`src/rtl/alu_pkg.sv`:
```
`default_nettype none
// ============================================================================
//  Module      : alu_pkg
//  Description : Opcode, flag-index and FSM-state definitions for alu_pipe.
//  Revision    : 1.0 - initial release
// ============================================================================
package alu_pkg;

    localparam logic [2:0] ALU_OP_AND = 3'd0;
    localparam logic [2:0] ALU_OP_ADD = 3'd1;
    localparam logic [2:0] ALU_OP_SUB = 3'd2;
    localparam logic [2:0] ALU_OP_OR  = 3'd3;
    localparam logic [2:0] ALU_OP_XOR = 3'd4;
    localparam logic [2:0] ALU_OP_SLL = 3'd5;
    localparam logic [2:0] ALU_OP_SRA = 3'd6;
    localparam logic [2:0] ALU_OP_MUL = 3'd7;

    localparam int FLAG_Z = 3;
    localparam int FLAG_N = 2;
    localparam int FLAG_C = 1;
    localparam int FLAG_V = 0;

    typedef enum logic [0:0] {
        ST_IDLE = 1'b0,
        ST_MUL  = 1'b1
    } state_t;

endpackage
`default_nettype wire

```
`src/rtl/alu_pipe_if.sv`:
```
`default_nettype none
// ============================================================================
//  Module      : alu_pipe_if
//  Description : Request/result handshake bundle between EX issue and the ALU.
//  Revision    : 1.0 - initial release
// ============================================================================
interface alu_pipe_if #(
    parameter int WIDTH = 16
) ();

    logic             in_valid;
    logic             in_ready;
    logic [WIDTH-1:0] A;
    logic [WIDTH-1:0] B;
    logic [2:0]       ALUop;
    logic             out_valid;
    logic             out_ready;
    logic [WIDTH-1:0] Output;
    logic [3:0]       flags;

    modport master (
        output in_valid, A, B, ALUop, out_ready,
        input  in_ready, out_valid, Output, flags
    );

    modport slave (
        input  in_valid, A, B, ALUop, out_ready,
        output in_ready, out_valid, Output, flags
    );

endinterface
`default_nettype wire

```
`src/rtl/alu_mul_seq.sv`:
```
`default_nettype none
// ============================================================================
//  Module      : alu_mul_seq
//  Description : Iterative shift-add signed multiplier, one bit per cycle.
//  Revision    : 1.0 - initial release
// ============================================================================
module alu_mul_seq #(
    parameter int WIDTH = 16
) (
    input  wire logic               clk,
    input  wire logic               rst_n,
    input  wire logic               start,
    input  wire logic [WIDTH-1:0]   A,
    input  wire logic [WIDTH-1:0]   B,
    output logic                    done,
    output logic [2*WIDTH-1:0]      product
);

    localparam int CW = $clog2(WIDTH);

    logic               r_busy;
    logic [CW-1:0]      r_cnt;
    logic [WIDTH-1:0]   r_ma;
    logic [WIDTH-1:0]   r_mb;
    logic               r_neg;
    logic [2*WIDTH-1:0] r_acc;
    logic [2*WIDTH-1:0] w_addend;
    logic [2*WIDTH-1:0] w_acc_next;

    // Unsigned magnitudes: the most negative operand maps to 2**(WIDTH-1), which fits.
    assign w_addend   = r_mb[r_cnt] ? ({{WIDTH{1'b0}}, r_ma} << r_cnt) : '0;
    assign w_acc_next = r_acc + w_addend;
    assign done       = r_busy && (r_cnt == CW'(WIDTH - 1));
    assign product    = r_neg ? (~w_acc_next + (2*WIDTH)'(1)) : w_acc_next;

    always_ff @(posedge clk) begin
        if (!rst_n) begin
            r_busy <= 1'b0;
            r_cnt  <= '0;
            r_ma   <= '0;
            r_mb   <= '0;
            r_neg  <= 1'b0;
            r_acc  <= '0;
        end else if (start) begin
            r_busy <= 1'b1;
            r_cnt  <= '0;
            r_ma   <= A[WIDTH-1] ? (~A + WIDTH'(1)) : A;
            r_mb   <= B[WIDTH-1] ? (~B + WIDTH'(1)) : B;
            r_neg  <= A[WIDTH-1] ^ B[WIDTH-1];
            r_acc  <= '0;
        end else if (r_busy) begin
            r_acc <= w_acc_next;
            if (done) begin
                r_busy <= 1'b0;
                r_cnt  <= '0;
            end else begin
                r_cnt <= r_cnt + CW'(1);
            end
        end
    end

endmodule
`default_nettype wire

```
`src/rtl/alu_pipe.sv`:
```
`default_nettype none
// ============================================================================
//  Module      : alu_pipe
//  Description : EX-stage ALU with valid/ready handshake, flags and iterative MUL.
//  Revision    : 1.0 - initial release
// ============================================================================
module alu_pipe
    import alu_pkg::*;
#(
    parameter int WIDTH = 16
) (
    input  wire logic   clk,
    input  wire logic   rst_n,
    alu_pipe_if.slave   bus
);

    localparam int SHW = $clog2(WIDTH);

    state_t             r_state;
    state_t             w_state_next;
    logic               r_out_valid;
    logic [WIDTH-1:0]   r_output;
    logic [3:0]         r_flags;

    logic               w_in_ready;
    logic               w_accept;
    logic               w_mul_start;
    logic               w_mul_done;
    logic [2*WIDTH-1:0] w_product;
    logic               w_mul_ovf;
    logic [SHW-1:0]     w_shamt;
    logic [WIDTH:0]     w_sum;
    logic [WIDTH:0]     w_diff;
    logic [WIDTH-1:0]   w_result;
    logic               w_carry;
    logic               w_ovf;
    logic               w_wr;
    logic [WIDTH-1:0]   w_wr_result;
    logic [3:0]         w_wr_flags;

    assign w_in_ready  = rst_n && (r_state == ST_IDLE) && (!r_out_valid || bus.out_ready);
    assign w_accept    = bus.in_valid && w_in_ready;
    assign w_mul_start = w_accept && (bus.ALUop == ALU_OP_MUL);
    assign w_shamt     = bus.B[SHW-1:0];
    assign w_sum       = {1'b0, bus.A} + {1'b0, bus.B};
    assign w_diff      = {1'b0, bus.A} + {1'b0, ~bus.B} + (WIDTH+1)'(1);

    always_comb begin
        w_result = '0;
        w_carry  = 1'b0;
        w_ovf    = 1'b0;
        case (bus.ALUop)
            ALU_OP_AND: w_result = bus.A & bus.B;
            ALU_OP_ADD: begin
                w_result = w_sum[WIDTH-1:0];
                w_carry  = w_sum[WIDTH];
                w_ovf    = (bus.A[WIDTH-1] == bus.B[WIDTH-1]) && (w_sum[WIDTH-1] != bus.A[WIDTH-1]);
            end
            ALU_OP_SUB: begin
                w_result = w_diff[WIDTH-1:0];
                w_carry  = w_diff[WIDTH];
                w_ovf    = (bus.A[WIDTH-1] != bus.B[WIDTH-1]) && (w_diff[WIDTH-1] != bus.A[WIDTH-1]);
            end
            ALU_OP_OR:  w_result = bus.A | bus.B;
            ALU_OP_XOR: w_result = bus.A ^ bus.B;
            ALU_OP_SLL: w_result = bus.A << w_shamt;
            ALU_OP_SRA: w_result = $signed(bus.A) >>> w_shamt;
            default:    w_result = '0;
        endcase
    end

    alu_mul_seq #(
        .WIDTH   (WIDTH)
    ) u_mul (
        .clk     (clk),
        .rst_n   (rst_n),
        .start   (w_mul_start),
        .A       (bus.A),
        .B       (bus.B),
        .done    (w_mul_done),
        .product (w_product)
    );

    // Overflow when the full product differs from the sign extension of its low half.
    assign w_mul_ovf = (w_product != {{WIDTH{w_product[WIDTH-1]}}, w_product[WIDTH-1:0]});

    assign w_wr        = (w_accept && !w_mul_start) || w_mul_done;
    assign w_wr_result = w_mul_done ? w_product[WIDTH-1:0] : w_result;

    always_comb begin
        w_wr_flags         = '0;
        w_wr_flags[FLAG_Z] = (w_wr_result == '0);
        w_wr_flags[FLAG_N] = w_wr_result[WIDTH-1];
        w_wr_flags[FLAG_C] = w_mul_done ? 1'b0 : w_carry;
        w_wr_flags[FLAG_V] = w_mul_done ? w_mul_ovf : w_ovf;
    end

    always_ff @(posedge clk) begin
        if (!rst_n) begin
            r_state <= ST_IDLE;
        end else begin
            r_state <= w_state_next;
        end
    end

    always_comb begin
        w_state_next = r_state;
        case (r_state)
            ST_IDLE: if (w_mul_start) w_state_next = ST_MUL;
            ST_MUL:  if (w_mul_done)  w_state_next = ST_IDLE;
            default: w_state_next = ST_IDLE;
        endcase
    end

    // A fresh write wins over the consume-clear, giving one result per cycle.
    always_ff @(posedge clk) begin
        if (!rst_n) begin
            r_out_valid <= 1'b0;
            r_output    <= '0;
            r_flags     <= '0;
        end else if (w_wr) begin
            r_out_valid <= 1'b1;
            r_output    <= w_wr_result;
            r_flags     <= w_wr_flags;
        end else if (r_out_valid && bus.out_ready) begin
            r_out_valid <= 1'b0;
        end
    end

    assign bus.in_ready  = w_in_ready;
    assign bus.out_valid = r_out_valid;
    assign bus.Output    = r_output;
    assign bus.flags     = r_flags;

endmodule
`default_nettype wire

```
`src/flat_wrapper.sv`:
```
// flat-port wrapper written by rule: the top's interface ports become plain ports
module alu_pipe_flat import alu_pkg::*;
#(
    parameter int WIDTH = 16
)
  (clk, rst_n, bus_in_valid, bus_A, bus_B, bus_ALUop, bus_out_ready, bus_in_ready, bus_out_valid, bus_Output, bus_flags);
  alu_pipe_if #(.WIDTH(WIDTH)) bus_i ();
  input  wire logic clk;
  input  wire logic rst_n;
  input wire logic [$bits(bus_i.in_valid)-1:0] bus_in_valid;
  input wire logic [$bits(bus_i.A)-1:0] bus_A;
  input wire logic [$bits(bus_i.B)-1:0] bus_B;
  input wire logic [$bits(bus_i.ALUop)-1:0] bus_ALUop;
  input wire logic [$bits(bus_i.out_ready)-1:0] bus_out_ready;
  output wire logic [$bits(bus_i.in_ready)-1:0] bus_in_ready;
  output wire logic [$bits(bus_i.out_valid)-1:0] bus_out_valid;
  output wire logic [$bits(bus_i.Output)-1:0] bus_Output;
  output wire logic [$bits(bus_i.flags)-1:0] bus_flags;
  assign bus_i.in_valid = bus_in_valid;
  assign bus_i.A = bus_A;
  assign bus_i.B = bus_B;
  assign bus_i.ALUop = bus_ALUop;
  assign bus_i.out_ready = bus_out_ready;
  assign bus_in_ready = bus_i.in_ready;
  assign bus_out_valid = bus_i.out_valid;
  assign bus_Output = bus_i.Output;
  assign bus_flags = bus_i.flags;
  alu_pipe #(.WIDTH(WIDTH)) u_core (.clk(clk), .rst_n(rst_n), .bus(bus_i));
endmodule
```
`config.mk`:
```
export PLATFORM = asap7
export DESIGN_NAME = alu_pipe_flat
export DESIGN_NICKNAME = d
export VERILOG_FILES = /design/src/rtl/alu_pkg.sv /design/src/rtl/alu_pipe_if.sv /design/src/rtl/alu_mul_seq.sv /design/src/rtl/alu_pipe.sv /design/src/flat_wrapper.sv
export SDC_FILE = /design/constraint.sdc
export NUM_CORES = 1
export LEC_CHECK = 0
export ABC_AREA = 1
export BUFFER_PORTS_ARGS = -buffer_cell BUFx3_ASAP7_75t_R
export CORE_UTILIZATION = 40
export CORNER = BC
export CTS_CLUSTER_DIAMETER = 5
export CTS_CLUSTER_SIZE = 30
export DETAILED_ROUTE_END_ITERATION = 10
export GPL_TIMING_DRIVEN = 1
export PLACE_DENSITY = 0.67
export SLEW_MARGIN = 20
export SYNTH_ARGS = -nofsm -noshare
export SYNTH_HDL_FRONTEND = slang
export SYNTH_SLANG_ARGS = --single-unit
```
`constraint.sdc`:
```
# times in ps, capacitances in fF
create_clock -name clk -period 550 [get_ports clk]
set_input_delay 55 -clock clk [delete_from_list [all_inputs] [get_ports clk]]
set_output_delay 55 -clock clk [all_outputs]
set_load 5 [all_outputs]
```
Yosys cells after proc, flatten, opt, wreduce, memory -nomap -nowiden. Cells that the tools add are included.

Logic and storage cells: 81. Input bits: 39. Register bits after elaboration: 92. Output and inout port bits: 22.

$lt $le $gt $ge: 1. Eq/ne operators: 13. Multiplexer cells: 20. Shift-type cells: 3. Bitwise logic cells: 9. Add/subtract/negate cells: 8. Reductions and logical operators: 17.

Operator list (count): 16-bit case mux with 7 select lines (1); 32-bit two-way mux (2); 16-bit two-way mux (3); 16-bit by 16-bit adder with 17-bit output (2); 16-bit by 1-bit adder with 16-bit output, second input constant (2); 32-bit by 1-bit adder with 32-bit output, second input constant (1); 32-bit adder (1); 16-bit inverter (2); 32-bit inverter (1); 16-bit by 4-bit << shifter with 32-bit output (1); 17-bit by 1-bit adder with 17-bit output, second input constant (1); 16-bit bitwise AND (1); 16-bit logical NOT (1); 16-bit inequality test (1); 16-bit OR (1); 16-bit by 4-bit << shifter with 16-bit output (1); 16-bit by 4-bit >>> shifter with 16-bit output (1); 16-bit XOR (1); 3-bit equality test, second input constant (4); 1-bit logical AND (9); 1-bit two-way mux (9); 3-bit by 2-bit equality test with 1-bit output, second input constant (2); 1-bit case mux with 2 select lines (3); 4-bit by 5-bit < comparator with 1-bit output, second input constant (1); other kinds (14) (19).

Logic depth before layout (Yosys ltp). Gate-level depths: netlist (run 1).

Depth after elaboration: 9. Gate-level depth with buffers: 33. Depth with buffers taken out: 31.

By module. From an unflattened synthesis (run 1), not the netlist that was laid out.

Cell total of the unflattened synthesis: 2356. Area, all modules: 252.249 um^2.

By module, submodules not included: alu_mul_seq (sequential area each 20.412 um^2, area each 159.520 um^2, instances 1, cells an instance 1468); alu_pipe (sequential area each 6.124 um^2, area each 92.729 um^2, instances 1, cells an instance 888).

Worst setup path before layout (run 1). No wires, ideal clock.

Path kind: reg2reg. Start point: register u_core.u_mul.r_cnt[0]. End point: register u_core.r_flags[0], in the netlist u_core.bus.flags[0]. Clock period less this slack: 538.0 ps. Slack: 12.0 ps. Buffers on the path: 2. Data required time: 535.6 ps. Stages on the path, launching flop included: 30. Setup time: 14.4 ps. Arrival time: 523.6 ps. Cells stage by stage: DFFHQNx1 > BUFx6f > BUFx6f > NAND2x1 > OAI21x1 > NOR2x1 > AOI21x1 > NAND2x1 > NOR2x1 > FAx1 > INVx1 > NOR2x1 > NAND2x1 > AOI21x1 > NAND2x1 > NOR2x1 > NAND2x2 > NOR2x1 > NAND2x1 > NOR2x2 > NAND2x1 > OAI21x1 > NAND2x1 > XOR2x2 > NOR3x1 > NAND3x1 > NOR2x1 > OAI21x1 > NAND2x1 > AOI21x1.

Longest elaborated chain between the ends: 9. Elaborated cells between the ends (all ways): 13. Classes of those cells: 2 x add/sub; 2 x eq/ne; 1 x shift; 5 x mux; 1 x bitwise; 2 x reduce/logical.

Ends and longest elaborated chain: from (decl) (RTL line alu_mul_seq.sv:22) `logic [CW-1:0] r_cnt;`; from (signal assigned) (RTL line alu_mul_seq.sv:57) `r_cnt <= r_cnt + CW'(1);`; 1-bit binary-select mux with 4-bit select (RTL line alu_mul_seq.sv:31) `assign w_addend = r_mb[r_cnt] ? ({{WIDTH{1'b0}}, r_ma} << r_cnt) : '0;`; 1-bit two-way mux (not written as such) (RTL line alu_mul_seq.sv:31); 32-bit two-way mux (RTL line alu_mul_seq.sv:31); 32-bit adder (RTL line alu_mul_seq.sv:32) `assign w_acc_next = r_acc + w_addend;`; 32-bit inverter (RTL line alu_mul_seq.sv:34) `assign product = r_neg ? (~w_acc_next + (2*WIDTH)'(1)) : w_acc_next;`; 32-bit by 1-bit adder with 32-bit output (RTL line alu_mul_seq.sv:34); 32-bit two-way mux (RTL line alu_mul_seq.sv:34); 16-bit inequality test (RTL line alu_pipe.sv:85) `assign w_mul_ovf = (w_product != {{WIDTH{w_product[WIDTH-1]}}, w_product[WIDTH-1:0]});`; 1-bit two-way mux (RTL line alu_pipe.sv:95) `w_wr_flags[FLAG_V] = w_mul_done ? w_mul_ovf : w_ovf;`; to (signal assigned) (RTL line alu_pipe.sv:124) `r_flags <= w_wr_flags;`; to (decl) (RTL line alu_pipe.sv:23) `logic [3:0] r_flags;`.

Parallel ways exist; a longest one is shown, timed or not. The select of a mux whose other input is x is not followed. A chain may end at the register's enable or synchronous reset.

Worst setup path after layout (run 1). Same ends and word-level chain as after synthesis.

==> impl_metrics.tcl, run 1 <==
set metrics [dict create \
    status "finished clean" \
    yosys_warnings 1 \
    yosysSeqAreaShare 0.125 \
    clock_sinks 91 \
    drv_slew 0 \
    async_reset_ff_frac 0 \
    final.fill_count 2682 \
    die_w_um 25.0 \
    grt_max_degree 46 \
    htreeDepth 3 \
    die_h_um 25.0 \
    cp_max_fo 20 \
    finClkSkew_ps 4.16 \
    maxCapViolCount 0 \
    relSlewSlack 0.457 \
    start_util 0.407 \
    synth_flop_cell "DFFHQNx1" \
    post-dp-hpwl_um 4460 \
    syn_avg_cell_area_um2 0.107 \
    synth_common_cells "INVx1, NAND2x1, NOR2x1, AOI21x1, OAI21x1" \
    syn_to_final_growth_pct 5.76 \
    fin_crit_sh 0.976 \
    period_minus_slack_ps 537 \
    core_um2 521 \
    grt_pass1_wl_um 8080 \
    hold_class "primary input to flip-flop" \
    yosys.area.top_type_share 0.125 \
    num_rows 84 \
    critical_path_arrival_ps 568 \
    path_class "flip-flop to flip-flop" \
    hold_viol 0 \
    required_ps 582 \
    pin_count 61 \
    cts_tree "done" \
    slowest_stage "DFFHQNx2" \
    vias_per_cell 7.74 \
    wirelength_um 5410 \
    clockBufferDepth 2 \
    synth_nets 2026 \
    first_iter_violations 327 \
    portBuffers 60 \
    synthMostInstantiatedCell "INVx1" \
    cts_made_buffers 9 \
    clk_pin_slew_worst_paths_ps 16 \
    ys_ff_latch 91 \
    nets 2062 \
    netlist_area_um2 212 \
    synthCells 1978 \
    total_power_mw 0.854 \
    insertion_delay_ps 46 \
    ys_types 45 \
    antenna_cells 0 \
    drive_above_1_share 0.263 \
    finalNonFillerCells 2187 \
    worst_pin_slew_ps 174 \
    cpPeakStageDelay_ps 54 \
    cts_hold_buf 0 \
    max_freq_mhz 1860 \
    ys_top_cells_by_area "DFFHQNx1, NAND2x1, NOR2x1, AOI21x1, OAI21x1" \
    synth_top_cell_by_area "DFFHQNx1" \
    start_kind "flip-flop" \
    finalSetupViolCount 0 \
    vias 16900 \
    place.gp.congestion 0.635 \
    drc 0 \
    grt_pass1_vias 15000 \
    ant_nets 0 \
    vdd_drop_max_mv 2.53 \
    dpl.cell_count 2138 \
    wl_per_cell_um 2.47 \
    track_usage 0.103 \
    dieArea_um2 626 \
    drt_pre_antenna_iters 4 \
    cts_root_buf "BUFx8" \
    p_leak_nw 156 \
    cp-end-kind "flip-flop" \
    overflow 0 \
    powerDensity_nw_per_um2 3810 \
]
[power breakdown]
part           switching, mW  leakage (nW)  internal [mW]
sequential           0.00697          15.0          0.261
combinational          0.192           138          0.139
clock                  0.113          2.93          0.142
total                  0.312           156          0.542
[cells in the final DEF, fill, tap and decap left out, drive strengths merged, types with 2 or more instances in the layout]
cell type / n
AND2: 89
AND3: 40
AND4: 2
AND5: 3
AO21: 141
AO22: 18
AO221: 15
AO32: 18
AOI21: 165
AOI211: 4
AOI22: 5
AOI221: 2
BUF: 134
CKINVDC: 2
DFFHQN: 91
FA: 9
INV: 277
MAJ: 3
NAND2: 266
NAND3: 41
NOR2: 256
NOR3: 16
OA21: 94
OA211: 25
OA22: 3
OA31: 2
OAI21: 160
OAI22: 10
OR2: 8
OR3: 6
OR4: 6
OR5: 9
XNOR2: 16
XOR2: 82
[worst max-delay path: cells and delay by family (launching register included)]
| family | cells | cell delay (ps) |
|---|---|---|
| XOR/XNOR | 3 | 85 |
| buffers and inverters | 4 | 76 |
| AO/OA/AOI/OAI | 8 | 125 |
| AND/OR/NAND/NOR | 13 | 167 |
| flip-flops | 1 | 54 |
[kinds of logic (layout without fill, tap and decap cells)]
family / after synthesis / count (layout) / synth area share
and+or+nand+nor: 742 / 742 / 0.344
AOI/OAI and AO/OA: 663 / 663 / 0.348
buffers and inverters: 372 / 413 / 0.0979
xor gates and xnor gates: 98 / 98 / 0.0742
DFF: 91 / 91 / 0.125
adders and majority gates: 12 / 12 / 0.0105
[path summary, 6_finish.rpt]
check                                       endpoint                  start  slack, ps  cells after the start
worst min-delay path            u_core.bus.out_valid          bus_out_ready         30                      3
worst max register to register   u_core.bus.flags[0]  u_core.u_mul.r_cnt[0]         13                     28
worst min register to register  u_core.u_mul.r_mb[1]   u_core.u_mul.r_mb[1]         38                      1
worst max-delay path             u_core.bus.flags[0]  u_core.u_mul.r_cnt[0]         13                     28
[timing repair]
action / CTS / global route
gates resized for setup: 0 / 22
setup buffers: 0 / 33
setup endpoints to repair: 0 / 1
[state kept, by name, indices dropped and copies added (netlist names)]
register	count
u_core.u_mul.r_cnt	4
u_core.u_mul.r_acc	32
u_core.bus.out_valid	1
u_core.bus.Output	15
u_core.u_mul.r_neg	1
u_core.u_mul.r_busy	1
u_core.bus.flags	4
u_core.u_mul.r_mb	16
u_core.u_mul.r_ma	16
u_core.r_state	1
[layer usage]
metal  global-route usage  wire length [um]  vias to the layer above
M1                      -                 -                     6569
M2                  0.227              1960                     9309
M3                  0.232              2920                      972
M4                 0.0146               426                       83
M5                 0.0184               101                        0
M6                      0                 0                        0
M7                      0                 0                        -
[cell type report]
cell class / count / area [um^2] / share of cell area
multi-input combinational: 1515 / 165 / 0.738
sequential: 91 / 26.6 / 0.118
tap: 168 / 4.90 / 0.0219
clock buffer: 12 / 2.68 / 0.0120
inverter: 275 / 12.5 / 0.0555
clock inverter: 4 / 0.700 / 0.00312
timing repair buffer: 122 / 11.5 / 0.0514
[per-stage QoR]
step | area, um^2 | utilization | setup WS, ps | TNS [ps] | hold WS, ps
6_report | 224 | 0.431 | 13.4 | 0 | 29.5
5_1_grt | 224 | 0.431 | -1.89 | -1.89 | 26.7
3_5_place_dp | 217 | 0.416 | 13.8 | 0 | 37.5
4_1_cts | 220 | 0.422 | 7.85 | 0 | 25.9
3_3_place_gp | 217 | 0.416 | 18.9 | 0 | 36.9
2_1_floorplan | 212 | - | 12.0 | 0 | 33.3
Power figures use the tool's default switching activity.
==> run 2: changes to the inputs <==
--- a/config.mk
+++ b/config.mk
@@ -10,4 +10,5 @@
 export CORE_UTILIZATION = 40
 export CORNER = BC
+export CTS_BUF_LIST = BUFx8_ASAP7_75t_R
 export CTS_CLUSTER_DIAMETER = 5
 export CTS_CLUSTER_SIZE = 30
@@ -15,4 +16,5 @@
 export GPL_TIMING_DRIVEN = 1
 export PLACE_DENSITY = 0.67
+export SKIP_LAST_GASP = 1
 export SLEW_MARGIN = 20
 export SYNTH_ARGS = -nofsm -noshare
==> constraint.sdc (replaced) <==
# times in ps, capacitances in fF
create_clock -name clk -period 550 [get_ports clk]
set_input_delay 27.5 -clock clk [delete_from_list [all_inputs] [get_ports clk]]
set_output_delay 27.5 -clock clk [all_outputs]
set_load 5 [all_outputs]
==> run 2 against run 1 <==
  * Setup slack better by 1.8 ps
  * Critical endpoint unchanged
  * Power fell by 7.8%
  * Hold slack got worse by 22 ps
  * Clock power down 25%
==> impl_metrics.tcl, run 2 (synthesis results as in run 1) <==
set metrics [dict create \
    final_cell_mix "INVx1, NAND2x1, NOR2x1" \
    first_iter_violations 306 \
    insertion_delay_ps 46 \
    m4_usage 0.0187 \
    wl_per_cell_um 2.48 \
    overflow 0 \
    drive_above_1_share 0.255 \
    fin_crit_sh 0.972 \
    p_leak_nw 153 \
    min_from "bus_B[15]" \
    largest_reg_flops 32 \
    cp-end-kind "flip-flop" \
    drc 0 \
    vias_per_cell 7.77 \
    intPower_mw 0.482 \
    totalNegativeSetupSlack_ps 0 \
    grt_util_m2 0.232 \
    dpl.cell_count 2138 \
    drv_slew 0 \
    critical_path_arrival_ps 567 \
    rr_endpoint "u_core.bus.flags[0]" \
    worstRegToRegCells 30 \
    m4_length_um 437 \
    clockBufferDepth 2 \
    finClkSkew_ps 4.71 \
    finalNonFillerCells 2185 \
    cp_num_buf_inv 5 \
    seqPwrFrac 0.341 \
    clk_pin_slew_worst_paths_ps 17 \
    hold_viol 0 \
    top_regs "u_core.u_mul.r_acc (32), u_core.u_mul.r_ma (16), u_core.u_mul.r_mb (16)" \
    syn_to_final_growth_pct 4.65 \
    r2r_setup_slack_ps 15 \
    die_h_um 25.0 \
    post-dp-hpwl_um 4480 \
    grt_max_degree 46 \
    clock_sinks 91 \
    dr_wl_m3_um 2820 \
    grt_pass1_wl_um 8190 \
    p_switching_mw 0.305 \
    finalSetupViolCount 0 \
    m2_length_um 2000 \
    htreeDepth 3 \
    relSlewSlack 0.456 \
    fin_util 0.426 \
    whs_ps 7.31 \
    stdcell_area_um2 222 \
    start_util 0.407 \
    track_usage 0.104 \
    cts_made_buffers 9 \
    whs_path_depth 2 \
    layout_commonest_cell "INVx1" \
    worst_pin_slew_ps 174 \
    vias 17000 \
    top_register "u_core.u_mul.r_acc" \
    slowest_stage "DFFHQNx2" \
    antenna_cells 0 \
    setup_ws_ps 15.2 \
    total_power_mw 0.788 \
    worstHoldEndpoint "u_core.u_mul.r_mb[15]" \
    cp_max_fo 6 \
    cpPeakStageDelay_ps 60 \
    required_ps 582 \
    grt-busiest-layer "M2" \
    grt_pass1_vias 15100 \
    wirelength_um 5410 \
    powerDensity_nw_per_um2 3550 \
    hold_class "primary input to flip-flop" \
    status "finished clean" \
    cts_root_buf "BUFx8" \
    use_m3 0.226 \
    portBuffers 60 \
    num_rows 84 \
    clockPowerShare 0.242 \
    core_um2 521 \
    dieArea_um2 626 \
    path_class "flip-flop to flip-flop" \
    max_freq_mhz 1870 \
    period_minus_slack_ps 535 \
    ant_nets 0 \
    pin_count 61 \
    die_w_um 25.0 \
    swShare 0.388 \
    vdd_drop_max_mv 1.63 \
    place_ws_ps 8.65 \
    start_kind "flip-flop" \
    dpl_cell_area_um2 216 \
    cts_tree "done" \
    r2r-start "u_core.u_mul.r_cnt[0]" \
    nets 2060 \
    place.gp.congestion 0.647 \
    combPwrFrac 0.417 \
    critPathTopFamily "simple AND/OR/NAND/NOR gates" \
    maxCapViolCount 0 \
    drt_pre_antenna_iters 4 \
]
-- run 2: worst max path at each step --
stage	start	to	slack, ps	depth (start not counted)
global route	u_core.u_mul.r_cnt[0]	u_core.bus.flags[0]	-7	29
global placement	u_core.u_mul.r_cnt[0]	u_core.bus.flags[0]	14	27
finish	u_core.u_mul.r_cnt[0]	u_core.bus.flags[0]	15	30
floorplan	u_core.u_mul.r_cnt[0]	u_core.bus.flags[0]	12	29
detailed placement	u_core.u_mul.r_cnt[0]	u_core.bus.flags[0]	9	27
CTS	u_core.u_mul.r_cnt[0]	u_core.bus.flags[0]	3	27
-- run 2: per-layer routing --
metal | share of wire | vias up
M7 | 0.00037 | -
M6 | 0 | 2
M5 | 0.028 | 2
M4 | 0.081 | 102
M3 | 0.52 | 916
M2 | 0.37 | 9391
M1 | - | 6566
-- run 2: area by class of cell --
class | instances | area, um^2
clock inverters | 7 | 0.846
repair buffers | 120 | 10.9
multi-input cells | 1515 | 165
flip-flops and latches | 91 | 26.6
fillers | 2682 | 299
inverters | 275 | 12.2
well taps | 168 | 4.90
clock buffers | 9 | 1.57
-- run 2: power by group through the flow --
stage / clock network, mW / logic, mW / registers, mW
after floorplan: 0 / 0.274 / 0.276
after global placement: 0 / 0.318 / 0.277
after detailed placement: 0 / 0.320 / 0.277
after CTS: 0.191 / 0.320 / 0.269
after global routing: 0.199 / 0.340 / 0.269
final: 0.191 / 0.329 / 0.268
-- run 2: timing repair --
action,in CTS,in global routing
hold buffers,1,0
setup buffers,0,30
setup endpoints to repair,0,1
endpoints found under the hold margin,1,0
gates resized for setup,0,7
==> run 3: changes to the inputs <==
- BUFFER_PORTS_ARGS: -buffer_cell BUFx3_ASAP7_75t_R -> unset
- DONT_BUFFER_PORTS: unset -> 1
- GPL_TIMING_DRIVEN: 1 -> unset
- PLACE_DENSITY: 0.67 -> 0.55
==> run 3 against run 2 <==
  * First-iteration DRC count grew 1.6%
  * Maximum frequency is essentially flat
  * Die area is the same
  * Critical path depth shrank 4
==> impl_metrics.tcl, run 3 (synthesis results as in run 1) <==
set metrics [dict create \
    wl_per_cell_um 2.75 \
    grt_max_degree 46 \
    final.fill_count 2797 \
    cts_tree "done" \
    cp-end-kind "flip-flop" \
    whs_ps 5.07 \
    wirelength_um 5880 \
    hold_class "primary input to flip-flop" \
    multi_input_area_um2 165 \
    cpPeakStageDelay_ps 64 \
    syn_to_final_growth_pct 2.88 \
    htreeDepth 3 \
    place.gp.congestion 0.624 \
    cts_root_buf "BUFx8" \
    ant_nets 0 \
    top_register "u_core.u_mul.r_acc" \
    worstRegToRegCells 26 \
    largest_reg_flops 32 \
    final_cell_mix "INVx1, NAND2x1, NOR2x1" \
    whs_path_depth 3 \
    worst_pin_slew_ps 191 \
    post-dp-hpwl_um 4800 \
    num_rows 84 \
    vias 16600 \
    required_ps 582 \
    top_regs "u_core.u_mul.r_acc (32), u_core.u_mul.r_ma (16), u_core.u_mul.r_mb (16)" \
    start_util 0.407 \
    critical_path_arrival_ps 567 \
    finalSetupViolCount 0 \
    regArea_um2 26.6 \
    portBuffers 0 \
    die_h_um 25.0 \
    cp_max_fo 13 \
    nets 2011 \
    vias_per_cell 7.78 \
    relSlewSlack 0.404 \
    crit_top_cell "NOR2x1" \
    stdcell_area_um2 218 \
    drv_slew 0 \
    first_iter_violations 311 \
    insertion_delay_ps 47 \
    max_freq_mhz 1870 \
    vdd_drop_max_mv 1.46 \
    hold_viol 0 \
    setup_ws_ps 15.0 \
    m4_length_um 522 \
    dieArea_um2 626 \
    powerDensity_nw_per_um2 3550 \
    track_usage 0.114 \
    pin_count 61 \
    status "finished clean" \
    cts_made_buffers 9 \
    grt_pass1_wl_um 8660 \
    die_w_um 25.0 \
    dpl.cell_count 2075 \
    core_um2 521 \
    fin_util 0.419 \
    finClkSkew_ps 4.25 \
    clock_sinks 91 \
    path_depth 26 \
    path_class "flip-flop to flip-flop" \
    period_minus_slack_ps 535 \
    clk_pin_slew_worst_paths_ps 16 \
    grt_pass1_vias 14700 \
    p_leak_nw 150 \
    totalNegativeSetupSlack_ps 0 \
    drive_above_1_share 0.238 \
    cp_num_buf_inv 5 \
    place_ws_ps 17.1 \
    critPathTopFamily "compound AO/OA/AOI/OAI gates" \
    total_power_mw 0.774 \
    clockBufferDepth 2 \
    m2_length_um 2230 \
    antenna_cells 0 \
    drt_pre_antenna_iters 6 \
    start_kind "flip-flop" \
    fin_crit_sh 0.973 \
    maxCapViolCount 0 \
    drc 0 \
    layout_commonest_cell "INVx1" \
    finalNonFillerCells 2136 \
    dr_wl_m3_um 3000 \
    slowest_stage "DFFHQNx2" \
    dpl_cell_area_um2 211 \
    overflow 0 \
]
run 3: cell types whose count changed in the layout (fill, tap and decap cells not counted), sizes merged:
| cell | delta |
|---|---|
| BUF | -48 |
| INV | -1 |
run 3: cell type report:
type	instances	share of cell area
flip-flops and latches	91	0.122
clock buffers	10	0.00802
multi-input cells	1515	0.756
repair buffers	71	0.0319
clock inverters	6	0.00368
well taps	168	0.0225
inverters	275	0.0560
run 3: report_power, final:
group          leakage, nW  internal (mW)  switching (mW)
combinational          133          0.129           0.175
clock                 1.98         0.0906           0.111
sequential            15.0          0.261         0.00714
run 3: worst paths after layout:
check	from	endpoint	slack [ps]
hold / removal	bus_B[8]	u_core.u_mul.r_mb[8]	5
hold reg to reg	u_core.r_state	u_core.r_state	35
setup / recovery	u_core.u_mul.r_cnt[0]	u_core.bus.flags[3]	15
setup reg to reg	u_core.u_mul.r_cnt[0]	u_core.bus.flags[3]	15
run 3: worst register-to-register path, stage by stage (launching register included):
cell,delay [ps]
DFFHQNx2,64
INVx6,20
BUFx6f,23
NOR2x1,17
OAI21x1,16
AOI21x1,19
NAND2x1,19
OAI21x1,23
NAND3x2,24
NAND2x2,13
NOR2x1,20
NAND2x1,16
OAI21x1,22
XOR2x2,37
AND2x2,21
INVx2,7
NOR2x2,11
BUFx6f,15
BUFx3,12
NOR2x1,9
AO21x1,24
AO21x1,21
AO21x1,17
OA22x2,20
NOR2x1,10
NAND3x1,8
AOI21x1,9
run 3: metal layers:
layer,GRT usage,share of wire,vias up
M6,0,0.00034,0
M3,0.244,0.51,839
M4,0.0319,0.089,100
M7,0,0,-
M2,0.254,0.38,9209
M1,-,-,6469
M5,0.0181,0.021,2
run 3: repair_timing:
item / in CTS / in global routing
setup buffers: 0 / 23
setup endpoints to repair: 0 / 1
gates resized for setup: 0 / 13
hold endpoints to repair: 33 / 0
hold buffers: 21 / 0
